### src/rtl/ballot_tally_engine.sv
// Ballot tally engine: captures one vote per button release, enforces a post-vote lockout,
// keeps saturating per-candidate counts and, after close, scans for the leader and a tie.
module ballot_tally_engine #(
  parameter  int NUM_CAND = 4,
  parameter  int CNT_W    = 16,
  parameter  int HOLD_CYC = 16,
  localparam int LEAD_W   = $clog2(NUM_CAND),
  localparam int TOT_W    = CNT_W + $clog2(NUM_CAND + 1)
) (
  input  logic                      clk,
  input  logic                      rst,
  input  logic [NUM_CAND-1:0]       i_vote,
  input  logic                      i_open,
  input  logic                      i_close,
  output logic [NUM_CAND*CNT_W-1:0] o_counts,
  output logic [TOT_W-1:0]          o_total,
  output logic                      o_accept,
  output logic                      o_reject,
  output logic                      o_sat,
  output logic [1:0]                o_state,
  output logic [LEAD_W-1:0]         o_leader,
  output logic                      o_tie,
  output logic                      o_result_valid
);

  localparam int TMR_W = (HOLD_CYC > 1) ? $clog2(HOLD_CYC) : 1;
  localparam logic [CNT_W-1:0] CNT_MAX = '1;

  typedef enum logic [1:0] {
    S_IDLE   = 2'd0,
    S_VOTE   = 2'd1,
    S_HOLD   = 2'd2,
    S_CLOSED = 2'd3
  } state_t;

  state_t              state, state_n;
  logic [NUM_CAND-1:0] prev_vote;
  logic [NUM_CAND-1:0] rel_edge;
  logic                one_edge, multi_edge;
  logic [LEAD_W-1:0]   edge_idx;
  logic                tgt_full;
  logic [CNT_W-1:0]    cnt [NUM_CAND];

  logic                do_accept, do_reject, clear_session, enter_closed;
  logic [TMR_W-1:0]    hold_tmr;
  logic                hold_done;

  logic                scan_busy, scan_step, scan_last;
  logic [LEAD_W-1:0]   scan_idx;
  logic [CNT_W-1:0]    scan_val;
  logic [CNT_W-1:0]    run_max, step_max;
  logic [LEAD_W-1:0]   run_idx, step_idx;
  logic                run_tie, step_tie;

  // Release-edge decode; a single set bit is a valid vote, more is a multi-press.
  always_comb begin
    rel_edge   = prev_vote & ~i_vote;
    one_edge   = (rel_edge != '0) && ((rel_edge & (rel_edge - NUM_CAND'(1))) == '0);
    multi_edge = (rel_edge != '0) && !one_edge;
    edge_idx   = '0;
    for (int k = 0; k < NUM_CAND; k++) begin
      if (rel_edge[k]) edge_idx = LEAD_W'(k);
    end
    tgt_full = (cnt[edge_idx] == CNT_MAX);
  end

  assign hold_done = (hold_tmr == TMR_W'(HOLD_CYC - 1));

  always_ff @(posedge clk or posedge rst) begin
    if (rst) state <= S_IDLE;
    else     state <= state_n;
  end

  // NOTE: every signal gets a default before the case so no path leaves it unassigned (no latches).
  always_comb begin
    state_n       = state;
    do_accept     = 1'b0;
    do_reject     = 1'b0;
    clear_session = 1'b0;
    enter_closed  = 1'b0;
    case (state)
      S_IDLE: begin
        if (i_open) begin
          state_n       = S_VOTE;
          clear_session = 1'b1;
        end
      end
      S_VOTE: begin
        if (i_close) begin
          state_n      = S_CLOSED;
          enter_closed = 1'b1;
        end else if (one_edge) begin
          state_n = S_HOLD;
          if (tgt_full) do_reject = 1'b1;
          else          do_accept = 1'b1;
        end else if (multi_edge) begin
          state_n   = S_HOLD;
          do_reject = 1'b1;
        end
      end
      S_HOLD: begin
        if (i_close) begin
          state_n      = S_CLOSED;
          enter_closed = 1'b1;
        end else if (hold_done) begin
          state_n = S_VOTE;
        end
      end
      S_CLOSED: begin
        if (!i_close) state_n = S_IDLE;
      end
      default: state_n = S_IDLE;
    endcase
  end

  // One candidate per cycle; strict '>' keeps the lowest index among equal maxima.
  always_comb begin
    scan_step = (state == S_CLOSED) && i_close && scan_busy;
    scan_last = (scan_idx == LEAD_W'(NUM_CAND - 1));
    scan_val  = cnt[scan_idx];
    step_max  = run_max;
    step_idx  = run_idx;
    step_tie  = run_tie;
    if (scan_idx == '0) begin
      step_max = scan_val;
      step_idx = '0;
      step_tie = 1'b0;
    end else if (scan_val > run_max) begin
      step_max = scan_val;
      step_idx = scan_idx;
      step_tie = 1'b0;
    end else if (scan_val == run_max) begin
      step_tie = 1'b1;
    end
  end

  // NOTE: the counter array is reset explicitly because a reset mid-session must discard all votes.
  always_ff @(posedge clk or posedge rst) begin
    if (rst) begin
      prev_vote      <= '0;
      o_accept       <= 1'b0;
      o_reject       <= 1'b0;
      o_total        <= '0;
      o_sat          <= 1'b0;
      hold_tmr       <= '0;
      scan_busy      <= 1'b0;
      scan_idx       <= '0;
      run_max        <= '0;
      run_idx        <= '0;
      run_tie        <= 1'b0;
      o_leader       <= '0;
      o_tie          <= 1'b0;
      o_result_valid <= 1'b0;
      for (int k = 0; k < NUM_CAND; k++) cnt[k] <= '0;
    end else begin
      // NOTE: non-blocking assignments so every register samples pre-edge values.
      prev_vote <= i_vote;
      o_accept  <= do_accept;
      o_reject  <= do_reject;
      hold_tmr  <= (state == S_HOLD) ? hold_tmr + TMR_W'(1) : '0;

      if (clear_session) begin
        for (int k = 0; k < NUM_CAND; k++) cnt[k] <= '0;
        o_total        <= '0;
        o_sat          <= 1'b0;
        o_result_valid <= 1'b0;
      end

      if (do_accept) begin
        cnt[edge_idx] <= cnt[edge_idx] + CNT_W'(1);
        o_total       <= o_total + TOT_W'(1);
        if ((cnt[edge_idx] + CNT_W'(1)) == CNT_MAX) o_sat <= 1'b1;
      end

      if (enter_closed) begin
        scan_idx  <= '0;
        scan_busy <= 1'b1;
      end else if (scan_step) begin
        run_max <= step_max;
        run_idx <= step_idx;
        run_tie <= step_tie;
        if (scan_last) begin
          scan_busy      <= 1'b0;
          o_leader       <= step_idx;
          o_tie          <= step_tie;
          o_result_valid <= 1'b1;
        end else begin
          scan_idx <= scan_idx + LEAD_W'(1);
        end
      end else if ((state == S_CLOSED) && !i_close) begin
        scan_busy <= 1'b0;
      end
    end
  end

  always_comb begin
    o_counts = '0;
    for (int k = 0; k < NUM_CAND; k++) o_counts[k*CNT_W +: CNT_W] = cnt[k];
  end

  assign o_state = state;

  a_pulse_excl: assert property (@(posedge clk) disable iff (rst) !(o_accept && o_reject));

endmodule
### config.mk
export PLATFORM = ihp-sg13g2
export DESIGN_NAME = ballot_tally_engine
export DESIGN_NICKNAME = d
export VERILOG_FILES = /design/src/rtl/ballot_tally_engine.sv
export SDC_FILE = /design/constraint.sdc
export NUM_CORES = 1
export LEC_CHECK = 0
export BUFFER_PORTS_ARGS = -buffer_cell sg13g2_buf_2
export CORE_MARGIN = 18
export CORE_UTILIZATION = 55
export CTS_CLUSTER_DIAMETER = 80
export DETAILED_ROUTE_END_ITERATION = 10
export PLACE_DENSITY_LB_ADDON = 0.25
export REMOVE_ABC_BUFFERS = 1
export SLEW_MARGIN = 5
export SYNTH_ARGS = -nofsm -noshare
export SYNTH_HDL_FRONTEND = slang
export SYNTH_SLANG_ARGS = --single-unit
### constraint.sdc
create_clock -name clk -period 3.5 [get_ports clk]
set_input_delay 0.7 -clock clk [delete_from_list [all_inputs] [get_ports clk]]
set_output_delay 0.7 -clock clk [all_outputs]
set_load 0.02 [all_outputs]
## After elaboration in Yosys (flattened, before gate mapping)

Cells that the tools add are included.

- Register bits: 122
- Logic and storage cells: 130

- $lt $le $gt $ge: 4
- Bitwise gates (word level): 6
- Mux-type cells: 59
- Add/sub/neg operators: 5
- Equality and inequality tests: 14
- Reductions and logical operators: 23

Operators with widths:

| operator | number |
|---|---|
| $mux W64 | 2 |
| $mux W16 | 7 |
| $bmux W16 S2 | 2 |
| $bwmux W64 | 1 |
| $mux W19 | 2 |
| $demux W16 S2 | 1 |
| $eq A16 B16 Y1 const B | 2 |
| $mux W1 | 28 |
| $mux W2 | 14 |
| $add A19 B1 Y19 const B | 1 |
| $add A16 B1 Y16 const B | 1 |
| $eq A16 B16 Y1 | 1 |
| $gt A16 B16 Y1 | 1 |
| $and A4 B4 Y4 | 2 |
| $pmux W2 S4 | 1 |
| $eq A2 B2 Y1 const B | 3 |
| $ge A3 B3 Y1 const B | 2 |
| $logic_and A1 B1 Y1 | 6 |
| $ne A2 B2 Y1 const B | 3 |
| $not A2 Y3 | 2 |
| $reduce_and A2 Y1 | 3 |
| $reduce_and A3 Y1 | 2 |
| $reduce_bool A2 Y1 | 3 |
| $add A4 B1 Y4 const B | 1 |
| other kinds (18) | 20 |

## Depth between registers and ports, before layout

Gate-level depths: netlist of the first run.

- Word-level depth: 15
- Depth in mapped cells: 17
- Mapped depth without buffers: 9

## Worst setup path before layout of the first run

OpenSTA, ideal clock, no wires.

- Kind: in2reg
- Start: input i_vote[1]
- End: register cnt (netlist bit o_counts[46])
- Cell stages on the path: 15
- Required time: 3380 ps
- Setup time: 120 ps
- Arrival: 2385 ps
- Buffers on the path: 6
- Path slack: 995 ps
- Cell sequence: nor2b_1 > buf_4 > mux2_1 > a221oi_1 > and4_1 > buf_4 > and4_1 > buf_8 > a21o_2 > buf_8 > inv_16 > and2_1 > buf_8 > buf_16 > mux2_1

- Cells in the longest elaborated chain, start to end: 15

Ends and longest elaborated chain:

| element | line | source |
|---|---|---|
| start, declared | 12 | `input logic [NUM_CAND-1:0] i_vote,` |
| $not A4 Y4 (*) | 57 | `rel_edge = prev_vote & ~i_vote;` |
| $and A4 B4 Y4 (*) | 57 |  |
| branches (longest 12 deep; another with $add A16 B1 Y16) | n/a |  |
| $mux W64 (*) | 169 | `if (do_accept) begin` |
| end signal, assigned by index | 170 | `cnt[edge_idx] <= cnt[edge_idx] + CNT_W'(1);` |
| end, declared | 42 | `logic [CNT_W-1:0] cnt [NUM_CAND];` |

Mark *: on every way between the ends. The select of a mux whose other input is x is not followed.
A chain may end at the register's enable or synchronous reset.

## Worst setup path after layout of the first run

- Start: input i_vote[1]
- End: register cnt (netlist bit o_counts[17])

The elaborated chain is that of the path after synthesis.

==> impl_metrics.csv, run 1 <==
group,metric,value,unit
grt,grt_max_degree,17,
drt,wl_metal2,15380,um
placement,gp_congestion,0.5195,
setup_path,cp_max_fo,8,
job,max_cap_violations,0,
hold_path,whs_path_depth,1,
grt,grt_pass1_wl,44820,um
cts,worstSkewPairLatency,0.37,ns
setup_path,r2r-start,"scan_idx[0]$_DFFE_PP0P_",
floorplanning,tap_cells,0,
sta,fanout_violations,1,
cts,post-cts-setup-buffers,0,
synth,syn_area_per_cell,17.82,sq um
synth,synth_largest_area_cell,"dfrbpq_1",
floorplanning,dieArea,37700,sq um
sta,grt_setup_unrepaired,"false",
placement,placed_area,14400,sq um
cells_and_area,fillers,1173,
floorplanning,io_pins,100,
cells_and_area,final_area,15930,sq um
floorplanning,initial_core_util,0.5622,
synth,ys_seq_area_frac,0.4344,
sta,min_period_over_period,0.8275,
grt,grt_overflow,0,
setup_path,end_kind,"register",
power_and_ir_drop,max-vdd-ir-drop,4.998,mV
placement,dp_hpwl,22370,um
synth,ys_types,34,
outcome,outcome,"finished, violations left",
drt,wl_metal3,12800,um
synth,synth_ff_type,"dfrbpq_1",
cts,postCtsHoldBufs,0,
synth,synth_area,13760,sq um
cells_and_area,syn2layout_area_growth,15.81,%
cts,cts.sinks,122,
outcome,violations,"fanout limit",
setup_path,critPathKind,"in -> reg",
grt,grt_pass1_vias,6401,
grt,grt_antenna_before_repair,0,
cts,numCtsBuffers,49,
synth,synth_mux_area_frac,0.1973,
drt,via_per_inst,6.777,
synth,ys_seq_elements,122,
drt,drc,0,
placement,dp.cells,884,
sta,fin_skew,0.01165,ns
synth,synth_compound_area_frac,0.1051,
floorplanning,core-area,24470,sq um
sta,fmax,345.3,MHz
synth,synth.area.top_cells,"dfrbpq_1 (43%), mux2_1 (15%), mux4_1 (4.4%), a21oi_1 (3.4%), and2_1 (2.8%)",
floorplanning,row_count,41,
setup_path,cp-startpoint,"i_vote[1]",
synth,synth_comb_area_leader,"multiplexers",
synth,synthSimpleGateAreaFrac,0.1521,
sta,tightest_slew,0.5687,ns
synth,ys_warn_count,1,
placement,portBuffers,99,
drt,dr_wl_metal4,1168,um
cells_and_area,final_layout_size_suffix_gt1_frac,0.1693,
synth,postSynthCellCount,772,
cells_and_area,antennaDiodeCount,0,
setup_path,reg2reg_to,"run_max[13]$_DFFE_PP0P_",
power_and_ir_drop,powerDensity,356.9,nW/um^2
sta,tns,0,ns
setup_path,ff2ff_path_depth,10,
cts,cts_buffer_depth,3,
cts,path_clk_slew,0.02,ns
cells_and_area,nNetsFinal,943,
drt,finalWirelength,29350,um
power_and_ir_drop,power_leakage,648.2,nW
synth,yosysMostFrequentCell,"dfrbpq_1",
drt,drt-initial-drc-count,470,
sta,setup_viol,0,
cts,cts_tree,"built",
floorplanning,die_h,194.2,um
sta,period_needed,2.896,ns
synth,synth-xor-area-share,0.02532,
grt,grt.total_usage,0.1041,
drt,wl_per_cell,31.25,um
synth,synth_top_area_share,0.4344,
setup_path,endpoint,"o_counts[17]$_DFF_PP0_",
sta,relSlewSlack,0.7732,
synth,synth_top_cells_by_count,"dfrbpq_1 (122), mux2_1 (116), inv_1 (59)",
drt,first_pass_iters,4,
sta,hold_violations,0,
drt,vias,6364,
drt,ant_nets,0,
setup_path,crit_path_start_kind,"input port",
cts,htreeDepth,5,
sta,slew_viol_final,0,
cts,cts.root.buffer_cell,"buf_8",
floorplanning,die_width,194.2,um
setup_path,critPathRequiredTime,3.75,ns
cells_and_area,instances_no_fill,939,
cts,post_cts_resized,0,
hold_path,hold_class,"reg -> reg",
setup_path,cp.arrival,3.15,ns
setup_path,worst-r2r-setup-slack,0.63,ns
## stage by stage
| stage | setup slack, ns | hold WS, ns | total power [mW] | utilization |
|---|---|---|---|---|
| floorplan | 0.2485 | 0.2686 | 3.352 | - |
| global placement | 0.2880 | 0.2763 | 3.720 | 0.5883 |
| detailed placement | 0.2266 | 0.2868 | 3.761 | 0.5883 |
| CTS | 0.6135 | 0.2933 | 5.677 | 0.6510 |
| global route | 0.4656 | 0.3183 | 5.906 | 0.6510 |
| finish | 0.6036 | 0.2972 | 5.686 | 0.6510 |
## how the worst min path moves through the flow
stage / end / start / slack (ns)
after floorplan: hold_tmr[0]$_DFF_PP0_ / hold_tmr[0]$_DFF_PP0_ / 0.27
after global placement: o_result_valid$_DFF_PP0_ / o_result_valid$_DFF_PP0_ / 0.28
after detailed placement: hold_tmr[0]$_DFF_PP0_ / hold_tmr[0]$_DFF_PP0_ / 0.29
after CTS: hold_tmr[0]$_DFF_PP0_ / hold_tmr[0]$_DFF_PP0_ / 0.29
after global routing: o_result_valid$_DFF_PP0_ / o_result_valid$_DFF_PP0_ / 0.32
final: hold_tmr[0]$_DFF_PP0_ / hold_tmr[0]$_DFF_PP0_ / 0.30
## cell type report
cell class / count / area, sq um / share of cell area
clock buffers: 49 / 1504 / 0.09440
clock inverters: 6 / 32.66 / 0.002050
inverters: 60 / 355.6 / 0.02232
multi-input cells: 526 / 6601 / 0.4143
flip-flops and latches: 122 / 5977 / 0.3751
repair buffers: 176 / 1464 / 0.09189
## sequential cells by signal (all words and copies together), names as in the netlist, 2 cells and up
| register | count |
|---|---|
| hold_tmr | 4 |
| o_counts | 64 |
| o_leader | 2 |
| o_state | 2 |
| o_total | 19 |
| prev_vote | 4 |
| run_idx | 2 |
| run_max | 16 |
| scan_idx | 2 |
## logic make-up after synthesis
logic type	count (synthesis)
DFF	122
AOI/OAI and AO/OA	138
xor gates and xnor gates	24
buffers and inverters	124
and+or+nand+nor	232
muxes	132
## routing by layer
layer,global-route usage,part of all wire,up-vias
Metal4,0.003783,0.040,0
Metal2,0.2600,0.52,3025
Metal3,0.1633,0.44,200
Metal5,0,0,-
Metal1,-,-,3139
## worst max-delay path, stage by stage
cell	delay, ns
buf_2	0.07
nor2b_1	0.37
buf_1	0.28
mux2_1	0.20
a21oi_1	0.08
o21ai_1	0.13
and2_1	0.13
a21o_2	0.23
nor3_1	0.47
buf_2	0.29
mux2_1	0.19
## layout by cell type, fill, tap and decap left out, drive strengths merged, types with 28 or more instances in the layout
cell,Yosys,layout
a21o,28,28
dfrbpq,122,122
o21ai,32,32
nor3,29,29
and2,43,43
mux2,116,116
a21oi,52,52
nand2,43,43
buf,64,225
inv,60,66
nor2,35,35
## where the power goes
part	internal, mW	switching (mW)
Clock	1.36	0.549
Combinational	0.660	0.799
Sequential	2.18	0.142
No activity file was read; power rests on OpenSTA's default activity.
==> inputs of run 2 (changes only) <==
==> constraint.sdc (replaced) <==
create_clock -name clk -period 2.8 [get_ports clk]
set_input_delay 0.56 -clock clk [delete_from_list [all_inputs] [get_ports clk]]
set_output_delay 0.56 -clock clk [all_outputs]
set_load 0.02 [all_outputs]
==> run 2 against run 1 <==
Power is 25% higher; combinational power is 27% higher; the run still ends with fanout limit unresolved; first-iteration DRC count is 11% lower; non-clock buffer count is 12 higher; critical endpoint is now o_counts[20]$_DFF_PP0_; utilization is 0.50 points higher; cell area is 0.77% higher; clock skew is 0.0069 ns lower.
==> impl_metrics.csv, run 2 (synthesized netlist as in run 1, its figures left out) <==
group,metric,value,unit
drt,vias,6254,
sta,hold_violations,0,
setup_path,reg2reg_to,"run_max[10]$_DFFE_PP0P_",
job,max_cap_violations,0,
cts,numCtsBuffers,49,
sta,fanout_violations,1,
setup_path,crit_path_start_kind,"input port",
sta,setup_slack,0.3688,ns
outcome,violations,"fanout limit",
drt,ant_nets,0,
grt,grt_pass1_wl,45910,um
outcome,outcome,"finished, violations left",
cts,path_clk_slew,0.03,ns
power_and_ir_drop,max-vdd-ir-drop,12.53,mV
power_and_ir_drop,powerDensity,444.4,nW/um^2
placement,dp_hpwl,22460,um
placement,portBuffers,99,
floorplanning,core-area,24470,sq um
cells_and_area,multiInputGateArea,6601,sq um
cells_and_area,regArea,5977,sq um
cells_and_area,largest_register_ffs,64,
hold_path,whs_path_depth,2,
sta,setup_viol,0,
grt,grt_max_degree,17,
placement,placed_area,14520,sq um
floorplanning,tap_cells,0,
drt,wl_metal3,12630,um
setup_path,end_kind,"register",
cells_and_area,syn2layout_area_growth,16.71,%
drt,finalWirelength,29160,um
hold_path,hold_class,"reg -> reg",
cells_and_area,nNetsFinal,955,
cts,worstSkewPairLatency,0.37,ns
floorplanning,io_pins,100,
sta,relSlewSlack,0.8409,
cells_and_area,final_area,16060,sq um
floorplanning,dieArea,37700,sq um
setup_path,ff2ff_path_depth,12,
power_and_ir_drop,power_leakage,641.6,nW
cts,cts_tree,"built",
setup_path,worst_path_most_repeated_cell,"buf_2",
hold_path,holdCritStartpoint,"o_result_valid$_DFF_PP0_",
cells_and_area,instances_no_fill,951,
cts,post_cts_resized,0,
placement,dp.cells,896,
hold_path,hold_end,"o_result_valid$_DFF_PP0_",
setup_path,cp_max_fo,8,
cts,post-cts-setup-buffers,0,
placement,gp_congestion,0.5183,
setup_path,worst-r2r-setup-slack,0.39,ns
sta,min_period_over_period,0.8683,
grt,grt.total_usage,0.1061,
drt,dr_wl_metal4,1042,um
sta,period_needed,2.431,ns
sta,grt_setup_unrepaired,"false",
floorplanning,initial_core_util,0.5622,
drt,wl_metal2,15470,um
drt,via_per_inst,6.576,
setup_path,critPathKind,"in -> reg",
sta,fmax,411.3,MHz
floorplanning,row_count,41,
setup_path,r2r-start,"scan_idx[1]$_DFFE_PP0P_",
sta,slew_viol_final,0,
cts,postCtsHoldBufs,0,
drt,drc,0,
placement,place_ws,0.03301,ns
cells_and_area,final_cell_mix,"dfrbpq_1 (122), mux2_1 (116), buf_2 (107)",
floorplanning,die_width,194.2,um
cells_and_area,antennaDiodeCount,0,
drt,wl_per_cell,30.66,um
cts,htreeDepth,5,
cts,cts_buffer_depth,3,
cts,cts.root.buffer_cell,"buf_8",
sta,tightest_slew,0.3989,ns
drt,first_pass_iters,7,
cells_and_area,final_layout_size_suffix_gt1_frac,0.1756,
setup_path,cpPeakStageDelay,0.35,ns
setup_path,cp.arrival,2.68,ns
setup_path,slowest_stage,"nor3_1",
sta,fin_skew,0.004781,ns
grt,grt_antenna_before_repair,0,
cells_and_area,final_common_cell,"dfrbpq_1",
cts,cts.sinks,122,
setup_path,path_cells,"buf_2, nor2b_1, buf_2, buf_1, mux2_1, a21oi_1, o21ai_1, and2_1, a21o_2, nor3_1, buf_2, mux2_1",
floorplanning,die_h,194.2,um
drt,drt-initial-drc-count,417,
grt,grt_overflow,0,
cells_and_area,fillers,1175,
setup_path,critPathRequiredTime,3.05,ns
grt,grt_pass1_vias,6591,
## run 2: cell types whose count changed in the layout (fill, tap and decap cells not counted)
| cell | change |
|---|---|
| buf_2 | +4 |
| buf_1 | +4 |
| buf_4 | +4 |
## run 2: layout make-up
| type | instances | area share |
|---|---|---|
| timing repair buffer | 188 | 0.09887 |
| clock inverter | 6 | 0.002034 |
| sequential | 122 | 0.3722 |
| multi-input combinational | 526 | 0.4111 |
| inverter | 60 | 0.02215 |
| clock buffer | 49 | 0.09367 |
## run 2: layer usage
| metal | vias to the layer above | track usage | share of wire |
|---|---|---|---|
| Metal1 | 3165 | - | - |
| Metal2 | 2899 | 0.2668 | 0.53 |
| Metal3 | 188 | 0.1659 | 0.43 |
| Metal4 | 2 | 0.002483 | 0.036 |
| Metal5 | - | 0 | 0.00065 |
## run 2: per-stage QoR
stage	setup TNS, ns	utilization	hold WS [ns]	power [mW]
after global placement	0	0.5933	0.2759	4.689
after detailed placement	0	0.5933	0.2872	4.750
after floorplan	-19.57	-	0.2686	4.190
final	0	0.6561	0.2883	7.136
after global routing	0	0.6561	0.2708	7.426
after CTS	0	0.6561	0.2790	7.127
## run 2: worst max-delay path, delay by kind of cell
| kind | cells | cell delay, ns |
|---|---|---|
| compound gates | 3 | 0.46 |
| mux | 2 | 0.40 |
| buf+inv | 4 | 0.70 |
| simple gates | 3 | 0.56 |
## run 2: report_power, final
| part | switching [mW] | internal [mW] | total, mW |
|---|---|---|---|
| combinational | 0.988 | 0.862 | 1.85 |
| sequential | 0.186 | 2.72 | 2.91 |
| clock | 0.680 | 1.70 | 2.38 |
| total | 1.85 | 5.28 | 7.14 |
## run 2: how the worst max path moves through the flow
stage	from	endpoint	slack [ns]
2_1_floorplan	i_vote[1]	o_counts[0]$_DFF_PP0_	-0.31
3_3_place_gp	i_vote[3]	o_counts[19]$_DFF_PP0_	0.08
3_5_place_dp	i_vote[1]	o_counts[20]$_DFF_PP0_	0.03
4_1_cts	scan_idx[1]$_DFFE_PP0P_	run_max[12]$_DFFE_PP0P_	0.40
5_1_grt	scan_idx[1]$_DFFE_PP0P_	run_max[1]$_DFFE_PP0P_	0.19
6_report	i_vote[1]	o_counts[20]$_DFF_PP0_	0.37
==> inputs of run 3 (changes only) <==
--- a/config.mk
+++ b/config.mk
@@ -10,7 +10,7 @@
 export CORE_UTILIZATION = 55
 export CTS_CLUSTER_DIAMETER = 80
 export DETAILED_ROUTE_END_ITERATION = 10
-export PLACE_DENSITY_LB_ADDON = 0.25
+export PLACE_DENSITY = 0.74
 export REMOVE_ABC_BUFFERS = 1
 export SLEW_MARGIN = 5
 export SYNTH_ARGS = -nofsm -noshare
==> constraint.sdc (replaced) <==
create_clock -name clk -period 2.4 [get_ports clk]
set_input_delay 0.48 -clock clk [delete_from_list [all_inputs] [get_ports clk]]
set_output_delay 0.48 -clock clk [all_outputs]
set_load 0.02 [all_outputs]
==> run 3 against run 2 <==
The run still ends with fanout limit unresolved; hold slack got worse by 0.069 ns; via count is 4.2% higher; clock power grew 16%; utilization up 0.92 points; sequential cell count unchanged; routed wire length rose by 3.8%; first-iteration DRC count grew 46%; largest cell class unchanged; largest power group unchanged.
==> impl_metrics.csv, run 3 (synthesized netlist as in run 1, its figures left out) <==
group,metric,value,unit
drt,ant_nets,0,
cts,postCtsHoldBufs,0,
drt,drc,0,
power_and_ir_drop,powerDensity,512.7,nW/um^2
sta,relSlewSlack,0.8411,
cts,cts.root.buffer_cell,"buf_8",
cts,numCtsBuffers,49,
power_and_ir_drop,power_leakage,638.6,nW
cts,path_clk_slew,0.03,ns
drt,drt-initial-drc-count,610,
placement,gp_congestion,0.5253,
setup_path,crit_path_start_kind,"register",
cells_and_area,regArea,5980,sq um
power_and_ir_drop,power.internal,6.183,mW
setup_path,cp_max_fo,8,
drt,wl_metal3,13020,um
job,max_cap_violations,0,
floorplanning,io_pins,100,
placement,dp_hpwl,22930,um
power_and_ir_drop,swShare,0.2593,
sta,setup_viol,0,
sta,tightest_slew,0.3985,ns
floorplanning,tap_cells,0,
cts,post_cts_resized,0,
cells_and_area,final_common_cell,"dfrbpq_1",
sta,grt_setup_unrepaired,"false",
cells_and_area,syn2layout_area_growth,18.34,%
floorplanning,die_h,194.2,um
sta,fin_skew,0.009368,ns
hold_path,hold_class,"in -> reg",
power_and_ir_drop,p_sw,2.165,mW
floorplanning,core-area,24470,sq um
drt,dr_wl_metal4,1403,um
cts,cts_buffer_depth,3,
cells_and_area,largest_register_ffs,64,
cts,post-cts-setup-buffers,0,
power_and_ir_drop,power,8.349,mW
drt,via_per_inst,6.719,
drt,wl_metal2,15830,um
cts,worstSkewPairLatency,0.37,ns
grt,grt_pass1_vias,6568,
drt,first_pass_iters,5,
grt,grt_max_degree,17,
power_and_ir_drop,clkPwrFrac,0.331,
power_and_ir_drop,max-vdd-ir-drop,6.541,mV
floorplanning,die_width,194.2,um
sta,fmax,453.6,MHz
cells_and_area,antennaDiodeCount,0,
drt,vias,6517,
floorplanning,initial_core_util,0.5622,
placement,portBuffers,99,
floorplanning,row_count,41,
drt,wl_per_cell,31.21,um
setup_path,critPathRequiredTime,2.65,ns
drt,finalWirelength,30270,um
cts,htreeDepth,5,
sta,slew_viol_final,0,
setup_path,cp.arrival,2.45,ns
power_and_ir_drop,p_comb_frac,0.262,
grt,grt_pass1_wl,46700,um
cts,cts.sinks,122,
sta,period_needed,2.205,ns
cells_and_area,final_cell_mix,"dfrbpq_1 (120), mux2_1 (116), buf_2 (116)",
grt,grt_antenna_before_repair,0,
outcome,outcome,"finished, violations left",
sta,min_period_over_period,0.9186,
floorplanning,dieArea,37700,sq um
setup_path,end_kind,"register",
grt,grt_overflow,0,
cells_and_area,nNetsFinal,974,
power_and_ir_drop,sequentialPowerShare,0.407,
outcome,violations,"fanout limit",
sta,hold_violations,0,
cells_and_area,fillers,1140,
cts,cts_tree,"built",
cells_and_area,multiInputGateArea,6601,sq um
sta,hold_slack,0.2192,ns
setup_path,critPathKind,"reg -> reg",
grt,grt.total_usage,0.1088,
cells_and_area,final_layout_size_suffix_gt1_frac,0.1866,
sta,fanout_violations,1,
run 3: stage by stage:
step,utilization,setup TNS (ns),cells,setup slack (ns),area (sq um)
2_1_floorplan,-,-84.54,708,-0.6315,12930
4_1_cts,0.6651,0,970,0.1618,16280
5_1_grt,0.6653,0,970,0.08025,16280
3_3_place_gp,0.6023,0,915,0.01556,14740
6_report,0.6653,0,970,0.1953,16280
3_5_place_dp,0.6023,-0.5944,915,-0.04128,14740
run 3: metal layers:
metal	track usage	vias up	share of wire
Metal1	-	3219	-
Metal2	0.2736	3067	0.52
Metal3	0.1682	229	0.43
Metal4	0.005083	2	0.046
Metal5	0	-	0.00059
run 3: worst paths after layout:
path | start | to | slack, ns | depth (start not counted)
max | prev_vote[3]$_DFF_PP0_ | o_counts[58]$_DFF_PP0_ | 0.20 | 11
min in group asynchronous | rst | o_total[7]$_DFFE_PP0P_ | 0.64 | 3
min | i_vote[1] | prev_vote[1]$_DFF_PP0_ | 0.22 | 1
max in group asynchronous | rst | run_idx[1]$_DFFE_PP0P_ | 1.24 | 5
max reg2reg | prev_vote[3]$_DFF_PP0_ | o_counts[58]$_DFF_PP0_ | 0.20 | 11
min reg2reg | o_leader[0]$_DFFE_PP0P_ | o_leader[0]$_DFFE_PP0P_ | 0.30 | 2
run 3: power groups by stage:
stage / Clock [mW] / Combinational, mW / Sequential (mW)
final: 2.76 / 2.19 / 3.40
after global routing: 2.88 / 2.36 / 3.43
after CTS: 2.78 / 2.17 / 3.39
after detailed placement: 0 / 2.14 / 3.41
after global placement: 0 / 2.09 / 3.40
after floorplan: 0 / 1.38 / 3.51
run 3: critical path, stage by stage (launching register included):
cell and delay (ns):
dfrbpq_1 0.18, nor2b_2 0.19, buf_1 0.22, buf_1 0.15
a21oi_1 0.05, o21ai_1 0.07, a221oi_1 0.12, and4_1 0.13
a21o_2 0.22, nor2_1 0.35, buf_4 0.23, mux2_1 0.17
run 3: cell type report:
type	count	share of cell area
multi-input cells	526	0.4054
flip-flops and latches	122	0.3673
repair buffers	207	0.1111
inverters	60	0.02184
clock buffers	49	0.09238
clock inverters	6	0.002006
